==> src/rtl/hazard_forward_unit.sv <==
// hazard_forward_unit: operand forwarding, load-use bubbles, memory-wait stalls and stall counting.
module hazard_forward_unit #(
  parameter int REG_AW   = 5,
  parameter int NUM_SRC  = 2,
  parameter int MAX_WAIT = 16,
  parameter int CNT_W    = 16
) (
  input  logic                        clk,
  input  logic                        rst_n,
  input  logic [NUM_SRC*REG_AW-1:0]   id_rs_addr,
  input  logic [NUM_SRC-1:0]          id_rs_used,
  input  logic [NUM_SRC*REG_AW-1:0]   ex_rs_addr,
  input  logic                        id_ex_memRead,
  input  logic [REG_AW-1:0]           id_ex_rd,
  input  logic                        EX_MEM_regWrite,
  input  logic                        EX_MEM_memRead,
  input  logic [REG_AW-1:0]           EX_MEM_rd,
  input  logic                        MEM_WB_regWrite,
  input  logic [REG_AW-1:0]           MEM_WB_rd,
  input  logic                        mem_ready,
  output logic [2*NUM_SRC-1:0]        fwd_sel,
  output logic [REG_AW-1:0]           wb_hold_rd,
  output logic                        hold_en,
  output logic                        stall_pc,
  output logic                        stall_ifid,
  output logic                        bubble_idex,
  output logic                        stall_all,
  output logic                        mem_timeout,
  output logic [CNT_W-1:0]            stall_cycles
);
  localparam int WW = $clog2(MAX_WAIT + 1);
  typedef enum logic {RUN, MEM_WAIT} state_t;
  state_t state, state_nxt;
  logic [WW-1:0] wait_cnt, wait_nxt;
  logic [REG_AW-1:0] hold_rd;
  logic [CNT_W-1:0] cnt;
  logic hold_valid, tmo, raw_stall, lu, ex_ok, wb_ok;
  logic [2*NUM_SRC-1:0] fwd_raw;
  assign raw_stall = EX_MEM_memRead & ~mem_ready;
  assign ex_ok = EX_MEM_regWrite & ~EX_MEM_memRead & |EX_MEM_rd;
  assign wb_ok = MEM_WB_regWrite & |MEM_WB_rd;
  always_comb begin
    lu = 1'b0;
    for (int i = 0; i < NUM_SRC; i++)
      lu = lu | (id_ex_memRead & |id_ex_rd & id_rs_used[i] &
                 (id_rs_addr[i*REG_AW +: REG_AW] == id_ex_rd));
  end
  // Priority: youngest producer first, the WB-hold copy last.
  always_comb begin
    fwd_raw = '0;
    for (int i = 0; i < NUM_SRC; i++)
      fwd_raw[2*i +: 2] = (ex_ok && EX_MEM_rd == ex_rs_addr[i*REG_AW +: REG_AW]) ? 2'b01 :
                          (wb_ok && MEM_WB_rd == ex_rs_addr[i*REG_AW +: REG_AW]) ? 2'b10 :
                          (hold_valid && hold_rd == ex_rs_addr[i*REG_AW +: REG_AW]) ? 2'b11 : 2'b00;
  end
  always_comb begin
    state_nxt = state;
    wait_nxt = wait_cnt;
    if (state == RUN) begin
      state_nxt = raw_stall ? MEM_WAIT : RUN;
      wait_nxt = raw_stall ? WW'(1) : wait_cnt;
    end else if (mem_ready) begin
      state_nxt = RUN;
      wait_nxt = '0;
    end else if (raw_stall && wait_cnt != WW'(MAX_WAIT)) begin
      wait_nxt = wait_cnt + WW'(1);
    end
  end
  always_ff @(posedge clk) begin
    if (!rst_n) begin
      state <= RUN;
      wait_cnt <= '0;
      hold_valid <= 1'b0;
      hold_rd <= '0;
      tmo <= 1'b0;
      cnt <= '0;
    end else begin
      state <= state_nxt;
      wait_cnt <= wait_nxt;
      if (!raw_stall) begin
        hold_valid <= wb_ok;
        hold_rd <= MEM_WB_rd;
      end
      if (raw_stall && wait_cnt == WW'(MAX_WAIT)) tmo <= 1'b1;
      if ((raw_stall | lu) && ~&cnt) cnt <= cnt + CNT_W'(1);
    end
  end
  assign fwd_sel      = rst_n ? fwd_raw : '0;
  assign wb_hold_rd   = rst_n ? hold_rd : '0;
  assign hold_en      = rst_n & ~raw_stall;
  assign stall_all    = rst_n & raw_stall;
  assign stall_pc     = rst_n & (raw_stall | lu);
  assign stall_ifid   = rst_n & (raw_stall | lu);
  assign bubble_idex  = rst_n & lu & ~raw_stall;
  assign mem_timeout  = rst_n & tmo;
  assign stall_cycles = rst_n ? cnt : '0;
endmodule
==> config.mk <==
export PLATFORM = ihp-sg13g2
export DESIGN_NAME = hazard_forward_unit
export DESIGN_NICKNAME = d
export VERILOG_FILES = /design/src/rtl/hazard_forward_unit.sv
export SDC_FILE = /design/constraint.sdc
export NUM_CORES = 1
export LEC_CHECK = 0
export BUFFER_PORTS_ARGS = -buffer_cell sg13g2_buf_2
export CORE_MARGIN = 20
export CORE_UTILIZATION = 40
export DETAILED_ROUTE_END_ITERATION = 7
export SKIP_CTS_REPAIR_TIMING = 1
export SYNTH_ARGS = -nofsm -noshare
export SYNTH_HDL_FRONTEND = slang
export SYNTH_SLANG_ARGS = --single-unit
export TNS_END_PERCENT = 20
==> constraint.sdc <==
create_clock -name clk -period 2.5 [get_ports clk]
set_clock_uncertainty 0.05 [all_clocks]
set_input_delay 0.125 -clock clk [delete_from_list [all_inputs] [get_ports clk]]
set_output_delay 0.125 -clock clk [all_outputs]
set_load 0.01 [all_outputs]
==> implementation parameters, run 1 <==
Parameter                              Value

Outcome
  Result of the run    finished clean

Global routing
  Number of antenna violations at the first check in global routing    0
  Total global-route track usage    6.62%
  Via count of the first global-routing pass    2443
  Global-route wire length before repair    15600 µm
  Grt ovf    0
  Largest net degree at the start of global routing    9

Floorplan
  DIE WIDTH    144 µm
  Cell Rows    26
  Initial standard-cell utilization of the core    42.6%
  Die outline height    144 µm
  Die footprint    0.0208 mm²
  Core ar.    0.0102 mm²
  Top Ports    75
  Number of well taps    0

Timing
  Post-layout min period    1.56 ns
  Slew margin rel.    88.3%
  Final Hold Vio Count    0
  Finish-stage setup viols    0
  Final critical-path share of the clock period    62.3%
  Max Fclk    642 MHz
  Setup repair after global routing missed its margin    no
  Final total negative setup slack    0 ns
  Max-fanout violation count    0
  Worst-Margin Slew    0.293 ns
  Pins Over Slew Limit    0

Synthesis
  Ranking of synthesized cells by instance count    33 x sg13g2_and2_1, 29 x sg13g2_dfrbpq_1, 29 x sg13g2_xor2_1
  Post-synthesis share of cell area spent on and, or, nand and nor gates    32.4%
  Gate Count Post-Synth    314
  Main combinational cell family by area after synthesis    simple AND/OR/NAND/NOR gates
  Number of synthesis warnings    1
  Fraction of synthesized area in multiplexers    5.41%
  Post-synthesis compound-gate area fraction    9.78%
  Number of synthesized register bits    29
  Area share of the largest cell type after synthesis    32.6%
  Predominant post-synthesis flop cell    sg13g2_dfrbpq_1
  Syn Area/Cell    13.9 µm²
  Fraction of the yosys area taken by sequential cells    32.6%
  Post-synth cell types    29
  Library cell occupying the most area in the post-synthesis netlist    sg13g2_dfrbpq_1
  Parity-gate share of the synthesized area counting xor and xnor cells    14.0%
  Top-count cell post-synth    sg13g2_and2_1
  Ranking of synthesized cells by area    sg13g2_dfrbpq_1 33%, sg13g2_xor2_1 9.7%, sg13g2_and2_1 6.9%
  Combined area of all synthesized cells    0.00436 mm²

Final layout
  Number of nets in the layout    471
  Share of final-layout standard cells stronger than drive strength 1    19.9%
  N_diodes    0
  Area of all placed cells without fillers    0.00533 mm²
  Synthesis-to-layout area growth    22.2%

Route
  Remaining antenna violation count after routing    0
  Post-DR vias/cell    5.76
  DRC violation count after routing    0
  Avg WL per Cell    23.2 µm
  DRT Wirelength    9920 µm
  Drt pass-1 iters    4
  DR vias    2466
  Violation count after the first detailed-routing iteration    138

Critical path
  Worst path cell trace    nand4_1, or4_1, buf_1, buf_1, nand4_1, o21ai_1, mux2_1
  Setup slack, reg-to-reg    0.94 ns
  Launching element type of the critical path    flop
  Required time worst endpoint    2.56 ns
  Cell with the largest stage delay on the worst path    sg13g2_nand4_1
  Arrival @ worst endpoint    1.62 ns
  Worst r2r dst    cnt[7]
  FF-to-FF path depth    7
  Launch instance of the worst register-to-register path    cnt[2]
  Largest stage delay, worst path    0.30 ns
  Largest fanout of any net on the critical path    8
  Critical path capture point type    flop
  Critical path class    flop to flop

CTS
  CTS HTree Levels    3
  Count of clock tree sinks    29
  Number of buffers created by CTS    9
  Clock latency reported for the late side of the worst-skew pair    0.22 ns
  Clock tree root buffer cell    sg13g2_buf_4
  Clock Tree Buf Depth    2
  TritonCTS clock tree    built
  Clk slew on worst S/H paths    0.04 ns

Pwr
  Worst VDD drop    1.71 mV
  Leakage power    326 nW
  Power per cell area    194 mW/mm²
  Pwr Total    1.03 mW

Flow run
  Max-capacitance violation count    0

Min path
  Critical hold path startpoint    mem_ready
  Depth of the worst hold-timing path    2
  Kind of path behind the tightest hold check    input pin to flop
  Endpoint with the worst hold slack    state

Place
  Post-DP HPWL    8120 µm
  IO buf count    74
  Final estimated routing congestion in global placement    0.522
  Instance area after placement    0.00518 mm²
[critical path: cells and delay by family, from the launching register on]
family	cells	cell delay, ns
multiplexers	1	0.14
flip-flops	1	0.22
AO/OA/AOI/OAI	1	0.08
AND/OR/NAND/NOR	3	0.66
buffers and inverters	2	0.29
[power by group]
part	total, mW	internal [mW]	switching [mW]
Sequential	0.646	0.638	0.00806
Clock	0.255	0.135	0.120
Combinational	0.132	0.0592	0.0726
[per-stage QoR]
step	setup slack (ns)	hold slack [ns]	std cells	utilization, %
floorplan	1.21	0.185	342	-
global placement	1.01	0.258	416	50.6
detailed placement	0.971	0.261	416	50.6
CTS	0.960	0.0284	428	52.0
global route	0.828	0.0304	428	52.0
finish	0.942	0.0468	428	52.0
[state kept, by name, summed over array words and instances (netlist names)]
| register | cells |
|---|---|
| tmo | 1 |
| cnt | 16 |
| hold_valid | 1 |
| state | 1 |
| hold_rd | 5 |
| wait_cnt | 5 |
[final cells by class]
class                      instances  area, µm²
clock buffer                       9        131
clock inverter                     3       16.3
fill                             626       4910
inverter                          13       70.8
multi-input combinational        254       2680
sequential                        29       1420
tie                               29        210
timing repair buffer              91        795
[logic make-up (layout without fill, tap and decap cells)]
logic type	count (synthesis)	after routing
AND/OR/NAND/NOR	154	154
AO/OA/AOI/OAI	45	45
XOR/XNOR	42	42
buffers and inverters	30	116
flip-flops	29	29
multiplexers	13	13
other	1	29
[how the worst max path moves through the flow]
stage | start | endpoint | slack, ns | depth (start not counted)
4_1_cts | cnt[2] | cnt[7] | 0.96 | 7
6_report | cnt[2] | cnt[7] | 0.94 | 7
3_3_place_gp | cnt[2] | cnt[6] | 1.01 | 7
3_5_place_dp | cnt[2] | cnt[7] | 0.97 | 7
2_1_floorplan | cnt[2] | cnt[10] | 1.21 | 5
5_1_grt | cnt[2] | cnt[8] | 0.83 | 7
[layer usage]
metal	wire [µm]	vias to the layer above	GRT usage, %
Metal1	-	1309	-
Metal5	0	-	0
Metal4	177	0	0.0438
Metal2	5700	1111	17.5
Metal3	4050	46	9.86
[layout by cell type, fill, tap and decap left out, types with 11 or more instances in the layout]
cell type / synthesis / routed
sg13g2_dfrbpq_1: 29 / 29
sg13g2_inv_1: 13 / 16
sg13g2_nand3_1: 22 / 22
sg13g2_o21ai_1: 22 / 22
sg13g2_nand2_1: 20 / 20
sg13g2_xor2_1: 29 / 29
sg13g2_buf_1: 10 / 17
sg13g2_nor2_1: 23 / 23
sg13g2_and2_1: 33 / 33
sg13g2_nand4_1: 23 / 23
sg13g2_nor4_1: 11 / 11
sg13g2_mux2_1: 13 / 13
sg13g2_a21oi_1: 16 / 16
sg13g2_xnor2_1: 13 / 13
sg13g2_tiehi: 1 / 29
sg13g2_buf_2: 3 / 74
(Power assumes the default switching activity.)
==> run 2: changes to the inputs <==
--- a/config.mk
+++ b/config.mk
@@ -9,6 +9,7 @@
 export CORE_MARGIN = 20
 export CORE_UTILIZATION = 40
 export DETAILED_ROUTE_END_ITERATION = 7
+export PLACE_DENSITY = 0.65
 export SKIP_CTS_REPAIR_TIMING = 1
 export SYNTH_ARGS = -nofsm -noshare
 export SYNTH_HDL_FRONTEND = slang
==> constraint.sdc (replaced) <==
create_clock -name clk -period 1.3 [get_ports clk]
set_clock_uncertainty 0.05 [all_clocks]
set_input_delay 0.065 -clock clk [delete_from_list [all_inputs] [get_ports clk]]
set_output_delay 0.065 -clock clk [all_outputs]
set_load 0.01 [all_outputs]
==> run 2 against run 1 <==
Routed wire length increased by 5.5%. Critical path depth decreased by 1. Setup slack worse by 0.91 ns. Final cell count increased by 5.8%. Largest power group unchanged. Sequential cell count unchanged. Maximum frequency rose by 23%. Sequential share of layout area fell by 1.2 points.
==> implementation parameters, run 2 (same netlist as run 1, synthesis figures left out) <==
Parameter                              Value

Route
  Drt pass-1 iters    4
  Avg WL per Cell    23.1 µm
  DR vias    2514
  Metal4 WL post-DR    159 µm
  DRC violation count after routing    0
  Metal3 layer wire length in the routed design    4050 µm
  Violation count after the first detailed-routing iteration    118
  Top routing layer in use    Metal5
  Post-DR vias/cell    5.55
  DRT Wirelength    10500 µm
  Remaining antenna violation count after routing    0
  Detailed-routing wirelength on Metal2    6230 µm

CTS
  Count of clock tree sinks    29
  Clock Tree Buf Depth    2
  CTS HTree Levels    3
  Number of buffers created by CTS    9
  TritonCTS clock tree    built
  Clock latency reported for the late side of the worst-skew pair    0.22 ns
  Clock tree root buffer cell    sg13g2_buf_4
  Clk slew on worst S/H paths    0.04 ns

Timing
  Setup repair after global routing missed its margin    yes
  Max-fanout violation count    0
  Post-layout min period    1.27 ns
  Final total negative setup slack    0 ns
  Worst-Margin Slew    0.321 ns
  Pins Over Slew Limit    0
  Finish-stage setup viols    0
  Final Hold Vio Count    0
  Final critical-path share of the clock period    97.6%
  Max Fclk    788 MHz
  Slew margin rel.    87.2%

Final layout
  Synthesis-to-layout area growth    29.0%
  N_diodes    0
  Most frequent cells in the layout    82 x sg13g2_buf_2, 33 x sg13g2_and2_1, 30 x sg13g2_buf_1
  Register containing the most flip-flops in the final layout    cnt
  FF+latch area    0.00143 mm²
  Non-filler cells in the finished layout    453
  Number of nets in the layout    496
  Total area of multi-input combinational cells    0.00273 mm²
  Share of final-layout standard cells stronger than drive strength 1    23.4%
  Most common cell after layout, fill and taps aside    sg13g2_buf_2
  Max FFs per register    16
  Filler Cell Count    636
  Top flop regs    cnt x16, hold_rd x5, wait_cnt x5

Place
  Post-DP HPWL    8570 µm
  IO buf count    74
  Final estimated routing congestion in global placement    0.527
  Inst Count DP    434

Outcome
  Result of the run    finished clean

Pwr
  Power per cell area    357 mW/mm²
  Worst VDD drop    5.14 mV
  Leakage power    307 nW

Floorplan
  Initial standard-cell utilization of the core    42.6%
  Die outline height    144 µm
  Core ar.    0.0102 mm²
  Number of well taps    0
  Top Ports    75
  DIE WIDTH    144 µm
  Cell Rows    26
  Die footprint    0.0208 mm²

Global routing
  Total global-route track usage    6.84%
  Largest net degree at the start of global routing    9
  Grt ovf    0
  Via count of the first global-routing pass    2525
  Number of antenna violations at the first check in global routing    0
  Global-route wire length before repair    16200 µm

Critical path
  Largest fanout of any net on the critical path    7
  FF-to-FF path depth    6
  Critical path capture point type    flop
  Critical path class    flop to flop
  Worst r2r dst    cnt[10]
  Critical path origin    cnt[0]
  Required time worst endpoint    1.36 ns
  Launching element type of the critical path    flop
  Launch instance of the worst register-to-register path    cnt[0]
  Arrival @ worst endpoint    1.33 ns
  Setup slack, reg-to-reg    0.03 ns

Flow run
  Max-capacitance violation count    0

Min path
  Kind of path behind the tightest hold check    input pin to flop
  Critical hold path startpoint    MEM_WB_rd[3]
  Endpoint with the worst hold slack    hold_rd[3]
  Depth of the worst hold-timing path    3
## run 2: how the worst max path moves through the flow
stage                  to  slack, ns  cells after the start
6_report          cnt[10]       0.03                      6
5_1_grt           cnt[11]      -0.03                      7
4_1_cts        fwd_sel[0]      -0.07                      6
3_5_place_dp      cnt[10]      -0.02                      7
3_3_place_gp       cnt[9]     -0.002                      7
2_1_floorplan     cnt[10]       0.01                      5
## run 2: worst max-delay path, cell delays in order (launching register included)
cell,delay (ns)
sg13g2_dfrbpq_1,0.20
sg13g2_nand4_1,0.12
sg13g2_buf_4,0.12
sg13g2_nor3_2,0.19
sg13g2_nand4_1,0.15
sg13g2_o21ai_1,0.14
sg13g2_mux2_1,0.19
## run 2: per-layer routing
metal / vias to the layer above / track usage, %
Metal1: 1361 / -
Metal2: 1119 / 18.9
Metal3: 31 / 9.65
Metal4: 3 / 0
Metal5: - / 0
## run 2: per-stage QoR
step / instance area [µm²] / hold slack [ns] / util, % / setup WS [ns] / total power [mW]
6_report: 5620 / 0.00648 / 54.9 / 0.0316 / 2.01
5_1_grt: 5620 / 0.00143 / 54.9 / -0.0333 / 2.09
4_1_cts: 5480 / -0.0338 / 53.5 / -0.0695 / 2.01
3_5_place_dp: 5330 / 0.207 / 52.1 / -0.0176 / 1.52
3_3_place_gp: 5330 / 0.207 / 52.1 / -0.00193 / 1.51
2_1_floorplan: 4560 / 0.125 / - / 0.0141 / 1.39
## run 2: cell type report
type	count	area share, %
Inverter	13	1.26
Tie cell	29	3.75
Timing Repair Buffer	116	18.4
Multi-Input combinational cell	254	48.5
Clock buffer	9	2.32
Sequential cell	29	25.5
Clock inverter	3	0.291
## run 2: report_power, final
group          internal [mW]  total [mW]  switching (mW)
sequential              1.23        1.24          0.0141
combinational          0.125       0.276           0.151
clock                  0.259       0.488           0.228
total                   1.61        2.01           0.393
==> run 3: changes to the inputs <==
--- a/config.mk
+++ b/config.mk
@@ -6,10 +6,12 @@
 export NUM_CORES = 1
 export LEC_CHECK = 0
 export BUFFER_PORTS_ARGS = -buffer_cell sg13g2_buf_2
+export CELL_PAD_IN_SITES_DETAIL_PLACEMENT = 1
+export CELL_PAD_IN_SITES_GLOBAL_PLACEMENT = 2
 export CORE_MARGIN = 20
-export CORE_UTILIZATION = 40
+export CORE_UTILIZATION = 30
 export DETAILED_ROUTE_END_ITERATION = 7
-export PLACE_DENSITY = 0.65
+export PLACE_DENSITY_LB_ADDON = 0.1
 export SKIP_CTS_REPAIR_TIMING = 1
 export SYNTH_ARGS = -nofsm -noshare
 export SYNTH_HDL_FRONTEND = slang
==> run 3 against run 2 <==
Critical path depth stayed put. Combinational power grew 3%. Sequential share of layout area is 0.37 points lower. Sequential cell count unchanged. Final area is 1.4% higher. Critical path type unchanged. Largest cell class unchanged. Largest power group unchanged.
==> implementation parameters, run 3 (same netlist as run 1, synthesis figures left out) <==
Parameter                              Value

Final layout
  Register containing the most flip-flops in the final layout    cnt
  Most frequent cells in the layout    85 x sg13g2_buf_2, 36 x sg13g2_buf_1, 33 x sg13g2_and2_1
  Core utilization of the finished layout    40.5%
  Top flop regs    cnt x16, hold_rd x5, wait_cnt x5
  Share of final-layout standard cells stronger than drive strength 1    23.8%
  Most common cell after layout, fill and taps aside    sg13g2_buf_2
  Area of all placed cells without fillers    0.00570 mm²
  Number of nets in the layout    506
  N_diodes    0
  Filler Cell Count    1092
  Max FFs per register    16
  Synthesis-to-layout area growth    30.7%

Route
  Drt pass-1 iters    4
  DR vias    2530
  Avg WL per Cell    25.0 µm
  DRT Wirelength    11600 µm
  Remaining antenna violation count after routing    0
  Metal3 layer wire length in the routed design    4870 µm
  Post-DR vias/cell    5.46
  DRC violation count after routing    0
  Violation count after the first detailed-routing iteration    103
  Metal4 WL post-DR    50 µm
  Detailed-routing wirelength on Metal2    6670 µm

Place
  Instance area after placement    0.00543 mm²
  Post-DP HPWL    9590 µm
  Final estimated routing congestion in global placement    0.507
  IO buf count    74

Critical path
  Cell with the largest stage delay on the worst path    sg13g2_dfrbpq_1
  Largest fanout of any net on the critical path    5
  Launching element type of the critical path    flop
  Arrival @ worst endpoint    1.34 ns
  Worst path cell trace    nand4_1, buf_2, nor4_1, nand3_1, o21ai_1, mux2_1
  Largest stage delay, worst path    0.19 ns
  Launch instance of the worst register-to-register path    cnt[3]
  Critical path capture point type    flop
  Critical path origin    cnt[3]
  Critical path class    flop to flop
  Required time worst endpoint    1.36 ns

Global routing
  Number of antenna violations at the first check in global routing    0
  Largest net degree at the start of global routing    9
  Via count of the first global-routing pass    2860
  Global-route wire length before repair    18400 µm
  Total global-route track usage    6.24%
  Grt ovf    0

Timing
  Finish-stage setup viols    0
  Worst-Margin Slew    0.309 ns
  Setup repair after global routing missed its margin    yes
  Final total negative setup slack    0 ns
  Slew margin rel.    87.7%
  Max-fanout violation count    0
  Post-layout min period    1.28 ns
  Final Hold Vio Count    0
  Worst-case hold slack    0.0148 ns
  Pins Over Slew Limit    0
  Max Fclk    780 MHz
  Final critical-path share of the clock period    98.6%

Min path
  Critical hold path startpoint    MEM_WB_rd[3]
  Kind of path behind the tightest hold check    input pin to flop

Pwr
  Power per cell area    353 mW/mm²
  Leakage power    499 nW
  Worst VDD drop    5.03 mV

CTS
  Number of buffers created by CTS    9
  Clock latency reported for the late side of the worst-skew pair    0.22 ns
  TritonCTS clock tree    built
  Clock tree root buffer cell    sg13g2_buf_4
  CTS HTree Levels    3
  Count of clock tree sinks    29
  Clk slew on worst S/H paths    0.04 ns
  Clock Tree Buf Depth    2

Floorplan
  Cell Rows    31
  Die footprint    0.0258 mm²
  Top Ports    75
  DIE WIDTH    161 µm
  Number of well taps    0
  Initial standard-cell utilization of the core    31.0%
  Core ar.    0.0141 mm²
  Die outline height    161 µm

Flow run
  Max-capacitance violation count    0

Outcome
  Result of the run    finished clean
run 3: cell types whose count changed in the layout (fill, tap and decap cells not counted):
cell                  previous run  this run
sg13g2_a21oi_1                  16        15
sg13g2_a21oi_2                   0         1
sg13g2_buf_1                    30        36
sg13g2_buf_2                    82        85
sg13g2_buf_4                    10        12
sg13g2_dfrbpq_1                 22        23
sg13g2_dfrbpq_2                  7         6
sg13g2_dlygate4sd3_1             2         1
sg13g2_nor4_1                    7         8
sg13g2_nor4_2                    4         3
run 3: metrics by stage:
stage / worst slack [ns] / power, mW / instances
finish: 0.0179 / 2.01 / 463
global route: -0.0584 / 2.11 / 463
CTS: -0.105 / 2.02 / 456
detailed placement: -0.00395 / 1.53 / 444
global placement: -0.0111 / 1.53 / 444
floorplan: 0.0141 / 1.39 / 342
run 3: metal layers:
metal,share of wire (%),vias to the layer above,track usage [%]
Metal1,-,1382,-
Metal2,58,1135,15.9
Metal3,42,13,9.73
Metal4,0.43,0,0
Metal5,0,-,0
run 3: power by group:
part           internal (mW)  total [mW]  switching (mW)
combinational          0.130       0.285           0.155
clock                  0.259       0.484           0.224
sequential              1.23        1.24          0.0142
run 3: worst max-delay path, delay by kind of cell, from the launching register on:
family,cells,cell delay (ns)
simple gates,3,0.44
buf+inv,1,0.13
flops,1,0.19
mux,1,0.19
compound gates,1,0.16
run 3: final timing paths:
kind,to,slack [ns],cells after the start
max,cnt[14],0.02,6
min,hold_rd[3],0.01,3
max reg2reg,cnt[14],0.02,6
min reg2reg,hold_valid,0.28,2
run 3: cell type report:
class	instances	area, µm²	share of cell area, %
clock buffer	9	131	2.29
timing repair buffer	126	1120	19.6
tie	29	210	3.70
sequential	29	1430	25.1
clock inverter	3	16.3	0.287
inverter	13	70.8	1.24
multi-input combinational	254	2720	47.8
